$ cat config.mk
export PLATFORM = ihp-sg13g2
export DESIGN_NAME = wb_result_buffer
export DESIGN_NICKNAME = d
export VERILOG_FILES = /design/src/rtl/wb_result_buffer.sv
export SDC_FILE = /design/constraint.sdc
export NUM_CORES = 1
export LEC_CHECK = 0
export BUFFER_PORTS_ARGS = -buffer_cell sg13g2_buf_2
export CORE_AREA = 20 20 224 227
export CTS_BUF_LIST = sg13g2_buf_4 sg13g2_buf_8
export CTS_CLUSTER_DIAMETER = 80
export DETAILED_ROUTE_END_ITERATION = 10
export DIE_AREA = 0 0 244 247
export HOLD_SLACK_MARGIN = 0.1
export PLACE_DENSITY = 0.58
export RECOVER_POWER = 100
export REMOVE_ABC_BUFFERS = 1
export SYNTH_ARGS = -nofsm -noshare
export SYNTH_HDL_FRONTEND = slang
export SYNTH_SLANG_ARGS = --single-unit
$ cat constraint.sdc
create_clock -name clk -period 1.4 [get_ports clk]
set_clock_uncertainty 0.1 [all_clocks]
set_input_delay 0.28 -clock clk [delete_from_list [all_inputs] [get_ports clk]]
set_output_delay 0.28 -clock clk [all_outputs]
set_load 0.02 [all_outputs]
$ cat src/rtl/wb_result_buffer.sv
// In-order result queue between a multi-cycle execution unit and the writeback arbiter.
// Holds completed {id, rd} results and presents the oldest until the arbiter acks it.
module wb_result_buffer #(
    parameter int unsigned DEPTH      = 4,
    parameter int unsigned DATA_WIDTH = 32,
    parameter int unsigned ID_WIDTH   = 3
) (
    input  logic                         clk,
    input  logic                         rst,
    input  logic                         flush,
    input  logic                         in_valid,
    output logic                         in_ready,
    input  logic [ID_WIDTH-1:0]          in_id,
    input  logic [DATA_WIDTH-1:0]        in_rd,
    output logic                         done,
    output logic [ID_WIDTH-1:0]          id,
    output logic [DATA_WIDTH-1:0]        rd,
    input  logic                         ack,
    output logic [$clog2(DEPTH+1)-1:0]   occupancy
);

    localparam int unsigned CW = $clog2(DEPTH + 1);
    localparam int unsigned PW = $clog2(DEPTH);
    localparam int unsigned EW = ID_WIDTH + DATA_WIDTH;
    localparam logic [PW-1:0] LAST_PTR = PW'(DEPTH - 1);
    localparam logic [CW-1:0] FULL_CNT = CW'(DEPTH);

    logic [EW-1:0] mem_q [DEPTH];
    logic [PW-1:0] wr_ptr_q, wr_ptr_d;
    logic [PW-1:0] rd_ptr_q, rd_ptr_d;
    logic [CW-1:0] count_q, count_d;
    logic          push, pop;

    // Explicit wrap so DEPTH need not be a power of two.
    function automatic logic [PW-1:0] ptr_inc(input logic [PW-1:0] p);
        return (p == LAST_PTR) ? '0 : p + 1'b1;
    endfunction

    assign in_ready  = (count_q != FULL_CNT);
    assign done      = (count_q != '0);
    assign push      = in_valid & in_ready;
    assign pop       = ack & done;
    assign id        = mem_q[rd_ptr_q][EW-1:DATA_WIDTH];
    assign rd        = mem_q[rd_ptr_q][DATA_WIDTH-1:0];
    assign occupancy = count_q;

    always_comb begin
        wr_ptr_d = wr_ptr_q;
        rd_ptr_d = rd_ptr_q;
        count_d  = count_q;
        if (rst || flush) begin
            wr_ptr_d = '0;
            rd_ptr_d = '0;
            count_d  = '0;
        end else begin
            if (push) wr_ptr_d = ptr_inc(wr_ptr_q);
            if (pop)  rd_ptr_d = ptr_inc(rd_ptr_q);
            if (push && !pop)      count_d = count_q + 1'b1;
            else if (!push && pop) count_d = count_q - 1'b1;
        end
    end

    always_ff @(posedge clk) begin
        wr_ptr_q <= wr_ptr_d;
        rd_ptr_q <= rd_ptr_d;
        count_q  <= count_d;
    end

    // Storage is deliberately not reset; contents are only observed while done=1.
    always_ff @(posedge clk) begin
        if (push && !rst && !flush) mem_q[wr_ptr_q] <= {in_id, in_rd};
    end

`ifndef SYNTHESIS
    logic                  chk_hold_q;
    logic [ID_WIDTH-1:0]   chk_id_q;
    logic [DATA_WIDTH-1:0] chk_rd_q;

    always_ff @(posedge clk) begin
        chk_hold_q <= done && !ack && !rst && !flush;
        chk_id_q   <= id;
        chk_rd_q   <= rd;
        if (!rst) begin
            assert (count_q <= FULL_CNT) else $error("count exceeds DEPTH");
            assert (!(push && count_q == FULL_CNT)) else $error("push while full");
            if (chk_hold_q) begin
                assert (done && id == chk_id_q && rd == chk_rd_q)
                    else $error("head changed while waiting for ack");
            end
        end
    end
`endif

endmodule

$ cat ihp-sg13g2_excerpts/config.mk
# From ihp-sg13g2/config.mk (excerpt)
# The design's config.mk overrides what is set with ?=.
export DONT_USE_CELLS += \
sg13g2_lgcp_1 \
sg13g2_sighold \
sg13g2_slgcp_1 \
sg13g2_dfrbp_2
export CORE_MARGIN ?= 17.5
export PLACE_DENSITY ?= 0.65
export MIN_ROUTING_LAYER    ?= Metal2
export MAX_ROUTING_LAYER    ?= Metal5
$ cat ihp-sg13g2_excerpts/tech.lef
# From ihp-sg13g2/lef/sg13g2_tech.lef (excerpt)
LAYER Metal2
  TYPE ROUTING ;
  DIRECTION VERTICAL ;
  PITCH 0.48 ;
  WIDTH 0.20 ;
END Metal2
LAYER Metal3
  TYPE ROUTING ;
  DIRECTION HORIZONTAL ;
  PITCH 0.42 ;
  WIDTH 0.20 ;
END Metal3
LAYER Metal4
  TYPE ROUTING ;
  DIRECTION VERTICAL ;
  PITCH 0.48 ;
  WIDTH 0.20 ;
END Metal4
LAYER Metal5
  TYPE ROUTING ;
  DIRECTION HORIZONTAL ;
  PITCH 0.42 ;
  WIDTH 0.20 ;
END Metal5
# From ihp-sg13g2/lef/sg13g2_stdcell.lef (excerpt)
SITE CoreSite
  CLASS CORE ;
  SIZE 0.48 BY 3.78 ;
END CoreSite
$ cat ihp-sg13g2_excerpts/setRC.tcl
# From ihp-sg13g2/setRC.tcl (excerpt)
# kohm/um and pF/um, for estimates until the routed wires are extracted.
set_layer_rc -layer Metal2 -resistance 2.53519E-03 -capacitance 1.69121E-04
set_layer_rc -layer Metal3 -resistance 1.54329E-03 -capacitance 1.82832E-04
set_layer_rc -layer Metal4 -resistance 6.31424E-04 -capacitance 1.66454E-04
set_layer_rc -layer Metal5 -resistance 6.84051E-04 -capacitance 8.57431E-05
set_wire_rc -signal -resistance 2.07259E-03 -capacitance 1.73072E-04
set_wire_rc -clock -resistance 2.48603E-03 -capacitance 1.44812E-04
$ cat ihp-sg13g2_excerpts/cells.lib
/* Excerpt of the cell library that the flow read, with its values unchanged. It holds, for a
   selection of cell families, the type with the most instances after synthesis of run 1. Some cells
   of the worst setup path after synthesis of run 1 are included. Some of that path's arcs have
   their delay table, with only the index points near the path's slews and loads. Of an arc's
   conditions, only those that set its delay on the path are kept. Other cells, attributes and
   tables are omitted. */
/* ihp-sg13g2/lib/sg13g2_stdcell_typ_1p20V_25C.lib */
library (sg13g2_stdcell_typ_1p20V_25C) {
  delay_model : table_lookup;
  capacitive_load_unit (1,pf);
  leakage_power_unit : "1pW";
  time_unit : "1ns";
  voltage_unit : "1V";
  nom_temperature : 25;
  nom_voltage : 1.2;
  operating_conditions (sg13g2_stdcell_typ_1p20V_25C) {
    process : 1;
    temperature : 25;
    voltage : 1.2;
  }
  lu_table_template (TIMING_DELAY_7x7ds1) {
    variable_1 : input_net_transition;
    variable_2 : total_output_net_capacitance;
  }
  cell (sg13g2_buf_16) {
    area : 45.36;
    cell_leakage_power : 1385.39;
    pin (X) {
      direction : "output";
      function : "A";
      max_capacitance : 4.8;
      timing () {
        related_pin : "A";
        timing_sense : positive_unate;
        timing_type : combinational;
        cell_rise (TIMING_DELAY_7x7ds1) {
          index_1 ("0.0186, 0.0966, 0.174");
          index_2 ("0.001, 0.3744, 0.624");
          values ( \
            "0.0559696, 0.129942, 0.174003", \
            "0.09361, 0.168776, 0.212744", \
            "0.118026, 0.195208, 0.238981" \
          );
        }
      }
    }
    pin (A) {
      direction : "input";
      capacitance : 0.0170499;
    }
  }
  cell (sg13g2_buf_8) {
    area : 23.5872;
    pin (X) {
      direction : "output";
      function : "A";
      max_capacitance : 2.4;
      timing () {
        related_pin : "A";
        timing_sense : positive_unate;
        timing_type : combinational;
        cell_rise (TIMING_DELAY_7x7ds1) {
          index_1 ("0.0186, 0.0966, 0.174");
          index_2 ("0.001, 0.1872");
          values ( \
            "0.0558704, 0.128711", \
            "0.0936785, 0.167695", \
            "0.118276, 0.194256" \
          );
        }
      }
    }
    pin (A) {
      direction : "input";
      capacitance : 0.00856578;
    }
  }
  cell (sg13g2_dfrbpq_1) {
    area : 48.9888;
    cell_leakage_power : 510.516;
    pin (Q) {
      direction : "output";
      function : "IQ";
      max_capacitance : 0.3;
      timing () {
        related_pin : "CLK";
        timing_sense : non_unate;
        timing_type : rising_edge;
        cell_rise (TIMING_DELAY_7x7ds1) {
          index_1 ("0.0186, 0.0966");
          index_2 ("0.0234, 0.039, 0.0648");
          values ( \
            "0.221556, 0.264872, 0.336742", \
            "0.259702, 0.303134, 0.374646" \
          );
        }
      }
    }
    pin (CLK) {
      direction : "input";
      capacitance : 0.00276968;
    }
    pin (D) {
      direction : "input";
      capacitance : 0.00141962;
    }
    pin (RESET_B) {
      direction : "input";
      capacitance : 0.00508666;
    }
    ff (IQ,IQN) {
      clear : "RESET_B'";
      clocked_on : "CLK";
      next_state : "D";
    }
  }
  cell (sg13g2_mux2_1) {
    area : 18.144;
    cell_leakage_power : 246.339;
    pin (X) {
      direction : "output";
      function : "(!S*A0)+(S*A1)";
      max_capacitance : 0.3;
      timing () {
        related_pin : "S";
        timing_sense : negative_unate;
        timing_type : combinational;
        when : "(A0 * !A1)";
        cell_fall (TIMING_DELAY_7x7ds1) {
          index_1 ("0.0186, 0.0966");
          index_2 ("0.001, 0.0234");
          values ( \
            "0.138607, 0.204684", \
            "0.171992, 0.237997" \
          );
        }
      }
    }
    pin (A0) {
      direction : "input";
      capacitance : 0.00278055;
    }
    pin (A1) {
      direction : "input";
      capacitance : 0.00288461;
    }
    pin (S) {
      direction : "input";
      capacitance : 0.00505031;
    }
  }
  cell (sg13g2_nand2b_2) {
    area : 14.5152;
    pin (Y) {
      direction : "output";
      function : "!(!A_N*B)";
      max_capacitance : 0.6;
      timing () {
        related_pin : "A_N";
        timing_sense : positive_unate;
        timing_type : combinational;
        cell_rise (TIMING_DELAY_7x7ds1) {
          index_1 ("0.0186, 0.0966, 0.174");
          index_2 ("0.001, 0.0468, 0.078");
          values ( \
            "0.0679004, 0.13623, 0.179769", \
            "0.107314, 0.176272, 0.219833", \
            "0.133942, 0.204032, 0.247426" \
          );
        }
      }
    }
    pin (A_N) {
      direction : "input";
      capacitance : 0.00219968;
    }
    pin (B) {
      direction : "input";
      capacitance : 0.00561566;
    }
  }
  cell (sg13g2_nor4_2) {
    area : 21.7728;
    pin (Y) {
      direction : "output";
      function : "!(A+B+C+D)";
      max_capacitance : 0.6;
      timing () {
        related_pin : "C";
        timing_sense : negative_unate;
        timing_type : combinational;
        cell_rise (TIMING_DELAY_7x7ds1) {
          index_1 ("0.0186, 0.0966, 0.174");
          index_2 ("0.001, 0.0468, 0.078");
          values ( \
            "0.0914896, 0.366506, 0.550948", \
            "0.115165, 0.392629, 0.577629", \
            "0.13108, 0.416917, 0.602156" \
          );
        }
      }
    }
    pin (A) {
      direction : "input";
      capacitance : 0.00575888;
    }
    pin (B) {
      direction : "input";
      capacitance : 0.00571716;
    }
    pin (C) {
      direction : "input";
      capacitance : 0.00567206;
    }
    pin (D) {
      direction : "input";
      capacitance : 0.00553397;
    }
  }
  cell (sg13g2_o21ai_1) {
    area : 9.072;
    pin (Y) {
      direction : "output";
      function : "!((A1+A2)*B1)";
      max_capacitance : 0.3;
      timing () {
        related_pin : "A2";
        timing_sense : negative_unate;
        timing_type : combinational;
        cell_fall (TIMING_DELAY_7x7ds1) {
          index_1 ("0.0186, 0.0966, 0.174");
          index_2 ("0.001, 0.0234");
          values ( \
            "0.0393224, 0.133673", \
            "0.0625656, 0.168741", \
            "0.0752713, 0.197652" \
          );
        }
      }
    }
    pin (A1) {
      direction : "input";
      capacitance : 0.00337155;
    }
    pin (A2) {
      direction : "input";
      capacitance : 0.0033406;
    }
    pin (B1) {
      direction : "input";
      capacitance : 0.00320963;
    }
  }
}
After elaboration in Yosys (flattened, before gate mapping)
Memory sizes are Yosys's and may differ from the RTL's. A register that Yosys moved wholly into a read port is not among the register bits.
Cells that the tools add are included.
Widths: inputs -> output; s select.
{ "word_totals": {"latch_bits": 0, "wordCells": 32, "reg_bits": 7, "mem_bits_ro": 0, "ramBits": 140, "inputBits": 40, "n_memories": 1, "output_inout_bits": 40} }
{ "op_classes": {"multipliers": 0, "n_eq_ne": 3, "bitwise": 2, "add_sub_neg": 4, "muxes": 8, "n_shift": 0, "n_div": 0, "reduce_logical": 11, "n_lt_le_gt_ge": 0} }
{ "mem_list": {"columns": ["name", "depth", "word_bits", "rd", "rd_ports_with_merged_regs", "wr", "line_no", "rtl"], "rows": [
  ["mem_q", 4, 35, 1, 1, 1, "28", "logic [EW-1:0] mem_q [DEPTH];"]
]} }
{ "op_table": {"columns": ["op", "count"], "rows": [
  ["$mux 2", 4],
  ["$mux 3", 2],
  ["$add 2x1->2 const B", 2],
  ["$eq 2x2->1 const B", 2],
  ["$logic_and 1x1->1", 4],
  ["$logic_not 1->1", 4],
  ["$add 3x1->3 const B", 1],
  ["$ne 3x3->1 const B", 1],
  ["$reduce_bool 3->1", 1],
  ["$sub 3x1->3 const B", 1],
  ["$and 1x1->1", 2],
  ["$mux 1", 2],
  ["$reduce_bool 2->1", 1],
  ["$logic_or 1x1->1", 1]
]} }

Longest topological paths before layout
Gate-level depths: netlist of run 1.
{ "logic_depth": {"word_depth": 6, "ltp_mapped": 7, "mapped_depth_nobuf": 4} }

Least setup slack after synthesis of run 1
No wires, ideal clock.
{ "synth_timing": {"path_type": "reg-to-reg", "startpoint": "reg count_q[0], in the netlist occupancy[0]", "endpoint": "mem mem_q[0][0] in the netlist's numbering", "t_arrival_ns": 1.076, "path_buffers": 3, "path_stages_with_launch": 8, "slack_ns": 0.102, "setup_time_ns": 0.122, "path_cell_list": "dfrbpq_1 > buf_8 > nand2b_2 > o21ai_1 > nor4_2 > buf_8 > buf_16 > mux2_1"} }
{ "synth_via": {"elab_chain_cells": 6} }
{ "synth_lines": {"columns": ["item", "line_no", "rtl"], "rows": [
  ["from (decl)", "31", "logic [CW-1:0] count_q, count_d;"],
  ["from (signal assigned)", "66", "count_q <= count_d;"],
  ["$ne 3x3->1", "39", "assign in_ready = (count_q != FULL_CNT);"],
  ["$and 1x1->1", "41", "assign push = in_valid & in_ready;"],
  ["$logic_and 1x1->1 (2 in a row)", "71", "if (push && !rst && !flush) mem_q[wr_ptr_q] <= {in_id, in_rd};"],
  ["$mux 1", "71", null],
  ["$mux 1 (not written as such)", "71", null],
  ["to (decl)", "28", null]
]} }
Every way passes these cells.

Cells and area after synthesis of run 1, for the excerpt's cell types
{ "synth_cell_usage": {"columns": ["cell_type", "count", "area_um2"], "rows": [
  ["dfrbpq_1", 149, 7299.3],
  ["mux2_1", 140, 2540.2],
  ["buf_16", 9, 408.2],
  ["buf_8", 7, 165.1],
  ["o21ai_1", 4, 36.3],
  ["nand2b_2", 2, 29.0],
  ["nor4_2", 1, 21.8],
  ["other types (21)", 81, 1778.1],
  ["total", 393, 12278.0]
]} }

Worst setup path after synthesis of run 1, arc by arc
No wires, ideal clock.
{ "synth_launch": {"path_type": "reg-to-reg", "launch_clk_at_ns": 0.0000} }
{ "synth_path_arcs": {"columns": ["cell_type", "arc", "edge_in_out", "in_slew_ns", "fanout", "load_pF", "arc_delay_ns", "out_arrival_ns"], "rows": [
  ["dfrbpq_1", "CLK->Q", "rise->rise", 0.0000, 2, 0.0287, 0.2272, 0.2272],
  ["buf_8", "A->X", "rise->rise", 0.1244, 6, 0.0199, 0.1101, 0.3373],
  ["nand2b_2", "A_N->Y", "rise->rise", 0.0284, 4, 0.0116, 0.0887, 0.4260],
  ["o21ai_1", "A2->Y", "rise->fall", 0.0516, 3, 0.0164, 0.1177, 0.5437],
  ["nor4_2", "C->Y", "fall->rise", 0.1153, 1, 0.0087, 0.1660, 0.7098],
  ["buf_8", "A->X", "rise->rise", 0.1418, 8, 0.0775, 0.1389, 0.8487],
  ["buf_16", "A->X", "rise->rise", 0.0556, 10, 0.0510, 0.0838, 0.9325],
  ["mux2_1", "S->X", "rise->fall", 0.0282, 1, 0.0014, 0.1440, 1.0764]
]} }
{ "synth_capture": {"t_arrival_ns": 1.0764, "required_ns": 1.1784, "slack_ns": 0.1019} }

==> results.json, run 1 <==
{
  "reg2reg_from": "occupancy[2]$_SDFFE_PP0P_",
  "grt_start_max_net_pins": 17,
  "relSlewSlack_pct": 92.65,
  "syn-cell-area_um2": 12280,
  "rows": 54,
  "crit_top_cell": "buf_16",
  "criticalPathCategory": "flop to output pin",
  "p_leak_uw": 1.701,
  "drive_gt1_share_pct": 23.06,
  "netlist-cell-type-count": 28,
  "p_per_area_nw_per_um2": 712.3,
  "finalNetCount": 777,
  "syn_area_per_cell_um2": 31.24,
  "cts_tree": "done",
  "port_buffers": 79,
  "maxCapViolCount": 0,
  "antenna_found_initial": 0,
  "final_cells": 746,
  "worst_slew_pin_slew_ns": 0.1844,
  "rsz0062_at_grt": "true",
  "grt_pass1_wl_um": 34190,
  "clk_pin_slew_ns": 0.02,
  "whs_endpoint": "rd_ptr_q[1]$_SDFFE_PP0P_",
  "syn_inst": 393,
  "area_delta_synth_final_pct": 33.87,
  "start_util_pct": 29.56,
  "cts_max_path_buffers": 3,
  "cts_root_buf": "buf_8",
  "rr_endpoint": "mem_q[1][28]$_DFFE_PP_",
  "synthTopCellsByArea": "dfrbpq_1, mux2_1, mux4_1",
  "final.period_utilization_pct": 105.8,
  "vias_per_cell": 5.288,
  "tap-cell-count": 0,
  "grtUsageTotal_pct": 5.052,
  "status": "finished with violations",
  "numCtsBuffers": 49,
  "drv_fanout": 1,
  "reg2regPathDepth": 6,
  "dp_hpwl_um": 16250,
  "synth_seq_area_share_pct": 59.45,
  "max_stage_delay_ns": 0.27,
  "grt_overflow": 0,
  "num_antenna_cells": 0,
  "yosys_warnings": 1,
  "firstDrtPassIters": 4,
  "finalHoldViolations": 0,
  "totalWireLength_um": 22300,
  "io_pins": 80,
  "crit_path_start_kind": "flop",
  "vdd_drop_max_mv": 12.36,
  "dp.cells": 638,
  "violations": "max-fanout violations, negative setup slack",
  "core_um2": 41540,
  "worst_slack_ns": -0.08071,
  "finalCriticalPeriod_ns": 1.481,
  "h-tree-depth": 5,
  "dieWidth_um": 244,
  "synthFlopType": "dfrbpq_1",
  "min_path_cells": 4,
  "die-area_um2": 60270,
  "path_max_fanout": 8,
  "synth_top_area_cell": "dfrbpq_1",
  "required_ns": 1.02,
  "crit_path_cell_trace": "buf_16, buf_16, mux4_1, buf_8",
  "vias": 3945,
  "clock_sinks": 149,
  "fp.dieH_um": 247,
  "gp_congestion": 0.5058,
  "slowest_stage": "mux4_1",
  "insertion_delay_ns": 0.30,
  "synth_top_cells_by_count": "dfrbpq_1, mux2_1, mux4_1, buf_16",
  "drt.antenna.violating_nets": 0,
  "finalMaxSlewViolations": 0,
  "yosysTopAreaCellShare_pct": 59.45,
  "synth.most_common_cell": "dfrbpq_1",
  "grt_pass1_vias": 4693,
  "ff2ff_setup_slack_ns": 0,
  "critPathCaptureType": "output pin",
  "worst_ep_arrival_time_ns": 1.10,
  "avgRoutedWirePerCell_um": 29.89,
  "min_path_type": "primary input to flop",
  "drtIter0Drc": 100,
  "synth-seq-cells": 149,
  "finalSetupViolations": 36,
  "max_freq_mhz": 675.4,
  "drc": 0,
  "whs_ns": 0.1584,
  "worstHoldStart": "ack"
}
==> state kept, by name (all words and copies together) (netlist names), named ones only <==
register,cells
mem_q,140
occupancy,3
rd_ptr_q,2
wr_ptr_q,2
==> how the worst max path moves through the flow <==
stage,from,end,slack [ns],cells after the start
final,flop,rd[15],-0.08,4
after global placement,in_valid,mem_q[0][8]$_DFFE_PP_,0.01,6
after detailed placement,in_valid,mem_q[0][25]$_DFFE_PP_,-0.01,6
after global routing,flop,rd[21],-0.16,4
after CTS,flop,rd[21],-0.12,4
after floorplan,occupancy[0]$_SDFFE_PP0P_,mem_q[0][0]$_DFFE_PP_,-0.88,4
==> kinds of logic (layout without fill, tap and decap cells) <==
group	Yosys count	count (layout)	synth area share, %
mux	175	175	31.55
flops	149	149	59.45
buf+inv	30	235	5.586
simple gates	24	24	1.995
compound gates	9	9	0.7684
xor+xnor	5	5	0.5911
other cells	1	149	0.05911
==> per-stage QoR <==
step / setup slack (ns) / area [um2] / utilization (%) / total power [uW] / setup TNS [ns]
2_1_floorplan: -0.8829 / 12680 / - / 7262 / -106.56
6_report: -0.08071 / 16440 / 39.57 / 11710 / -1.325
3_3_place_gp: 0.01130 / 14210 / 34.21 / 7628 / 0
4_1_cts: -0.1196 / 16140 / 38.85 / 11710 / -2.098
3_5_place_dp: -0.01174 / 14210 / 34.21 / 7670 / -0.02376
5_1_grt: -0.1617 / 16440 / 39.57 / 12120 / -13.32
==> cells in the final DEF, fill, tap and decap left out, drive strengths merged <==
| master | count |
|---|---|
| a21o | 2 |
| a21oi | 2 |
| a221oi | 1 |
| and2 | 1 |
| buf | 185 |
| dfrbpq | 149 |
| dlygate4sd3 | 36 |
| inv | 14 |
| mux2 | 140 |
| mux4 | 35 |
| nand2 | 3 |
| nand2b | 2 |
| nand3 | 3 |
| nand3b | 1 |
| nor2 | 7 |
| nor3 | 2 |
| nor4 | 1 |
| o21ai | 4 |
| or2 | 2 |
| or3 | 2 |
| tiehi | 149 |
| xor2 | 5 |
==> critical path, delay by kind of cell (launching register included) <==
kind	cells	cell delay, ns
multiplexers	1	0.27
buffers and inverters	3	0.29
flip-flops	1	0.23
==> metal layers <==
| layer | up-vias | global-route usage, % | wire length (um) |
|---|---|---|---|
| Metal1 | 2158 | - | - |
| Metal5 | - | 0 | 0 |
| Metal4 | 0 | 0 | 52 |
| Metal3 | 13 | 8.719 | 10240 |
| Metal2 | 1774 | 11.74 | 12010 |
==> area by class of cell <==
cell class / instances / area (um2)
fill: 2449 / 25110
clock inverter: 11 / 59.88
tie: 149 / 1081
clock buffer: 49 / 1156
multi-input combinational: 213 / 4280
sequential: 149 / 7303
inverter: 3 / 16.33
timing repair buffer: 172 / 2540
==> report_power, final <==
| part | total, uW | switching [uW] | internal [uW] |
|---|---|---|---|
| combinational | 1190 | 462 | 729 |
| sequential | 6600 | 177 | 6420 |
| clock | 3920 | 1340 | 2580 |
| total | 11700 | 1970 | 9730 |
==> what timing repair did <==
item	CTS	global route
endpoints found under the hold margin	137	0
setup buffers	1	11
resized for setup	15	19
hold buffers	36	0
setup endpoints to repair	36	76
pin swaps	2	3
Note: power is estimated with default switching activity, not from simulation.
==> inputs of run 2 (changes only) <==
--- a/config.mk
+++ b/config.mk
@@ -8,3 +8,3 @@
 export BUFFER_PORTS_ARGS = -buffer_cell sg13g2_buf_2
-export CORE_AREA = 20 20 224 227
+export CORE_AREA = 18 18 222 225
 export CTS_BUF_LIST = sg13g2_buf_4 sg13g2_buf_8
@@ -12,3 +12,3 @@
 export DETAILED_ROUTE_END_ITERATION = 10
-export DIE_AREA = 0 0 244 247
+export DIE_AREA = 0 0 240 243
 export HOLD_SLACK_MARGIN = 0.1
--- a/constraint.sdc
+++ b/constraint.sdc
@@ -4,2 +4,2 @@
 set_output_delay 0.28 -clock clk [all_outputs]
-set_load 0.02 [all_outputs]
+set_load 0.01 [all_outputs]
==> run 2 against run 1 <==
The flow still finishes with violations (max-fanout violations, negative setup slack); utilization fell by 0.98 points; setup slack improved by 0.061 ns; die area fell by 3.2%; fmax rose by 4.3%; wire length fell by 1.3%; global-route usage rose by 0.17 points; sequential share of layout area rose by 1.1 points; first-iteration DRC count fell by 12%; clock-buffer cell count did not move; clock power barely moved; critical endpoint is now rd[23]; largest power group unchanged.
==> results.json, run 2 (synthesized netlist as in run 1, its figures left out) <==
{
  "p_leak_uw": 1.713,
  "clk_pin_slew_ns": 0.03,
  "post-route-util_pct": 38.58,
  "busiest_layer": "Metal2",
  "critPathCaptureType": "output pin",
  "drtIter0Drc": 88,
  "finalHoldViolations": 0,
  "fillers": 2492,
  "seq_area_um2": 7301,
  "grt_overflow": 0,
  "grtUsageTotal_pct": 5.220,
  "start_util_pct": 29.56,
  "fp.dieH_um": 243,
  "dp.cells": 636,
  "final_cells": 737,
  "design_area_um2": 16030,
  "violations": "max-fanout violations, negative setup slack",
  "grt_use_metal4_pct": 0.03810,
  "finalNetCount": 768,
  "worst_slack_ns": -0.01949,
  "avgRoutedWirePerCell_um": 29.88,
  "maxCapViolCount": 0,
  "path_max_fanout": 8,
  "drive_gt1_share_pct": 22.39,
  "vdd_drop_max_mv": 5.403,
  "vias": 3921,
  "grt_pass1_wl_um": 33980,
  "dp_hpwl_um": 16220,
  "die-area_um2": 58320,
  "dieWidth_um": 240,
  "top_register": "mem_q",
  "core_um2": 41540,
  "layout_commonest_cell": "tiehi",
  "numCtsBuffers": 49,
  "crit_path_start_kind": "flop",
  "grtUsagemetal2_pct": 12.51,
  "multi_input_area_um2": 4267,
  "rows": 54,
  "area_delta_synth_final_pct": 30.55,
  "antenna_found_initial": 0,
  "totalWireLength_um": 22020,
  "rsz0062_at_grt": "true",
  "tap-cell-count": 0,
  "finalMaxSlewViolations": 0,
  "max_freq_mhz": 704.5,
  "drc": 0,
  "insertion_delay_ns": 0.31,
  "power_uw": 11520,
  "dp_slack_ns": -0.01073,
  "required_ns": 1.02,
  "drv_fanout": 1,
  "p_per_area_nw_per_um2": 718.7,
  "final.period_utilization_pct": 101.4,
  "firstDrtPassIters": 4,
  "cts_max_path_buffers": 3,
  "placed_cell_area_um2": 14060,
  "grtUsagemetal3_pct": 8.749,
  "io_pins": 80,
  "ff2ff_setup_slack_ns": -0.02,
  "status": "finished with violations",
  "worst_slew_pin_slew_ns": 0.1995,
  "grt_pass1_vias": 4597,
  "drt.antenna.violating_nets": 0,
  "clock_sinks": 149,
  "h-tree-depth": 5,
  "port_buffers": 79,
  "worst_ep_arrival_time_ns": 1.04,
  "num_antenna_cells": 0,
  "vias_per_cell": 5.320,
  "grt_start_max_net_pins": 17,
  "min_path_type": "primary input to flop",
  "gp_congestion": 0.4996,
  "largest_reg_flops": 140,
  "cts_root_buf": "buf_8",
  "relSlewSlack_pct": 92.04,
  "criticalPathCategory": "flop to output pin",
  "layout_common_cells": "tiehi, dfrbpq_1, mux2_1",
  "finalCriticalPeriod_ns": 1.419,
  "cts_tree": "done",
  "finalSetupViolations": 17
}
run 2: changes by cell type in the layout (fill, tap and decap cells not counted), sizes merged:
cell  change
buf       -9
run 2: metal layers:
metal | wire length (um) | vias up
Metal1 | - | 2156
Metal2 | 11910 | 1755
Metal3 | 10020 | 10
Metal4 | 87 | 0
Metal5 | 0 | -
run 2: critical path, stage by stage, from the launching register on:
cell and delay [ns]:
dfrbpq_2 0.20, buf_8 0.10, buf_16 0.09, mux4_1 0.25, buf_2 0.10
run 2: worst paths after layout:
path / startpoint / endpoint / depth (start not counted)
setup / recovery: flop / rd[23] / 4
hold / removal: ack / rd_ptr_q[1]$_SDFFE_PP0P_ / 4
setup reg to reg: occupancy[0]$_SDFFE_PP0P_ / mem_q[1][16]$_DFFE_PP_ / 6
hold reg to reg: mem_q[1][33]$_DFFE_PP_ / mem_q[1][33]$_DFFE_PP_ / 1
run 2: what timing repair did:
item	in CTS	in global routing
hold buffers	36	0
setup buffers	4	1
pin swaps	0	1
setup endpoints to repair	34	47
cloned	0	0
resized for setup	15	5
endpoints found under the hold margin	140	0
run 2: through the flow:
stage	hold WS, ns	setup TNS, ns
6_report	0.1456	-0.1703
5_1_grt	0.1272	-9.373
4_1_cts	0.1309	-1.060
3_5_place_dp	0.2095	-0.02895
3_3_place_gp	0.2082	0
2_1_floorplan	0.1989	-99.26
run 2: layout make-up:
type	count	share of cell area (%)
clock inverter	11	0.3736
clock buffer	49	7.211
timing repair buffer	163	13.39
inverter	3	0.1019
multi-input combinational	213	26.62
sequential	149	45.55
tie	149	6.747
run 2: report_power, final:
part,internal [uW],total [uW],switching (uW)
clock network,2580,3930,1340
registers,6420,6590,168
logic,638,1010,367
total,9640,11500,1880
==> inputs of run 3 (changes only) <==
SETUP_SLACK_MARGIN = 0.1   (was unset)
==> run 3 against run 2 <==
The flow still finishes with violations (max-fanout violations, negative setup slack); fmax is 0.44% lower; utilization is 0.97 points higher; via count is 2.9% higher; final area is 2.5% higher; sequential cell count stayed put; clock power hardly changed; wire length is 1.7% higher; combinational power hardly changed; power is 0.19% higher; largest cell class unchanged.
==> results.json, run 3 (synthesized netlist as in run 1, its figures left out) <==
{
  "violations": "max-fanout violations, negative setup slack",
  "max_freq_mhz": 701.4,
  "port_buffers": 79,
  "worst_slack_ns": -0.02575,
  "vdd_drop_max_mv": 5.406,
  "maxCapViolCount": 0,
  "io_pins": 80,
  "vias_per_cell": 5.286,
  "finalCriticalPeriod_ns": 1.426,
  "post-route-util_pct": 39.55,
  "path_max_fanout": 8,
  "critPathCaptureType": "output pin",
  "finalHoldViolations": 0,
  "dieWidth_um": 240,
  "drive_gt1_share_pct": 22.80,
  "multi_input_area_um2": 4262,
  "drtIter0Drc": 119,
  "insertion_delay_ns": 0.31,
  "tap-cell-count": 0,
  "drt.antenna.violating_nets": 0,
  "num_antenna_cells": 0,
  "relSlewSlack_pct": 88.15,
  "core_um2": 41540,
  "seq_area_um2": 7301,
  "rsz0062_at_grt": "true",
  "dp.cells": 636,
  "fillers": 2474,
  "top_register": "mem_q",
  "criticalPathCategory": "flop to output pin",
  "clock_sinks": 149,
  "drv_fanout": 1,
  "largest_reg_flops": 140,
  "gp_congestion": 0.4996,
  "final_cells": 763,
  "grtUsageTotal_pct": 5.225,
  "numCtsBuffers": 49,
  "grt_start_max_net_pins": 17,
  "finalMaxSlewViolations": 0,
  "layout_commonest_cell": "tiehi",
  "busiest_layer": "Metal2",
  "drc": 0,
  "vias": 4033,
  "required_ns": 1.02,
  "clk_pin_slew_ns": 0.03,
  "totalWireLength_um": 22390,
  "fp.dieH_um": 243,
  "grtUsagemetal3_pct": 8.749,
  "finalNetCount": 794,
  "firstDrtPassIters": 4,
  "min_path_type": "primary input to flop",
  "grt_pass1_wl_um": 34010,
  "area_delta_synth_final_pct": 33.83,
  "grtUsagemetal2_pct": 12.54,
  "antenna_found_initial": 0,
  "h-tree-depth": 5,
  "p_per_area_nw_per_um2": 702.5,
  "fin_tns_setup_ns": -0.07835,
  "worst_ep_arrival_time_ns": 1.05,
  "start_util_pct": 29.56,
  "avgRoutedWirePerCell_um": 29.35,
  "dp_hpwl_um": 16220,
  "die-area_um2": 58320,
  "power_uw": 11540,
  "grt_overflow": 0,
  "cts_root_buf": "buf_8",
  "final.period_utilization_pct": 101.8,
  "cts_max_path_buffers": 3,
  "finalSetupViolations": 9,
  "rows": 54,
  "grt_use_metal4_pct": 0.03810,
  "status": "finished with violations",
  "worst_slew_pin_slew_ns": 0.2972,
  "grt_pass1_vias": 4602,
  "layout_common_cells": "tiehi, dfrbpq_1, mux2_1",
  "cts_tree": "done",
  "p_leak_uw": 1.696,
  "crit_path_start_kind": "flop",
  "dp_slack_ns": -0.01073
}
[run 3: per-layer routing]
metal	up-vias	wire [um]
Metal1	2207	-
Metal2	1815	12210
Metal3	11	10100
Metal4	0	77
Metal5	-	0
[run 3: final timing paths]
| check | endpoint | slack, ns | depth (start not counted) | start |
|---|---|---|---|---|
| max | rd[23] | -0.03 | 4 | flop |
| min | rd_ptr_q[1]$_SDFFE_PP0P_ | 0.15 | 4 | ack |
| max reg2reg | mem_q[0][0]$_DFFE_PP_ | 0.02 | 5 | occupancy[1]$_SDFFE_PP0P_ |
| min reg2reg | mem_q[1][33]$_DFFE_PP_ | 0.21 | 1 | mem_q[1][33]$_DFFE_PP_ |
[run 3: report_power, final]
part | switching, uW | internal, uW | total, uW
Clock | 1340 | 2580 | 3920
Sequential | 169 | 6420 | 6590
Combinational | 373 | 655 | 1030
Total | 1880 | 9660 | 11500
[run 3: critical path, cell delays in order, from the launching register on]
cell and delay (ns):
dfrbpq_2 0.20, buf_8 0.10, buf_16 0.09, mux4_1 0.25, buf_2 0.10
[run 3: metrics by stage]
stage | cell area, um2 | hold WS [ns]
2_1_floorplan | 12680 | 0.1989
3_3_place_gp | 14060 | 0.2082
3_5_place_dp | 14060 | 0.2095
5_1_grt | 16430 | 0.1272
6_report | 16430 | 0.1469
4_1_cts | 16070 | 0.1309
[run 3: area by class of cell]
| class | count | area share (%) |
|---|---|---|
| Timing Repair Buffer | 189 | 15.55 |
| Sequential cell | 149 | 44.43 |
| Tie cell | 149 | 6.581 |
| Multi-Input combinational cell | 213 | 25.94 |
| Clock inverter | 11 | 0.3644 |
| Clock buffer | 49 | 7.034 |
| Inverter | 3 | 0.09938 |
[run 3: repair_timing]
action / CTS / global route
setup buffers: 5 / 26
hold buffers: 36 / 0
resized for setup: 20 / 33
endpoints found under the hold margin: 140 / 0
endpoints found under the setup margin: 71 / 127
pin swaps: 2 / 5
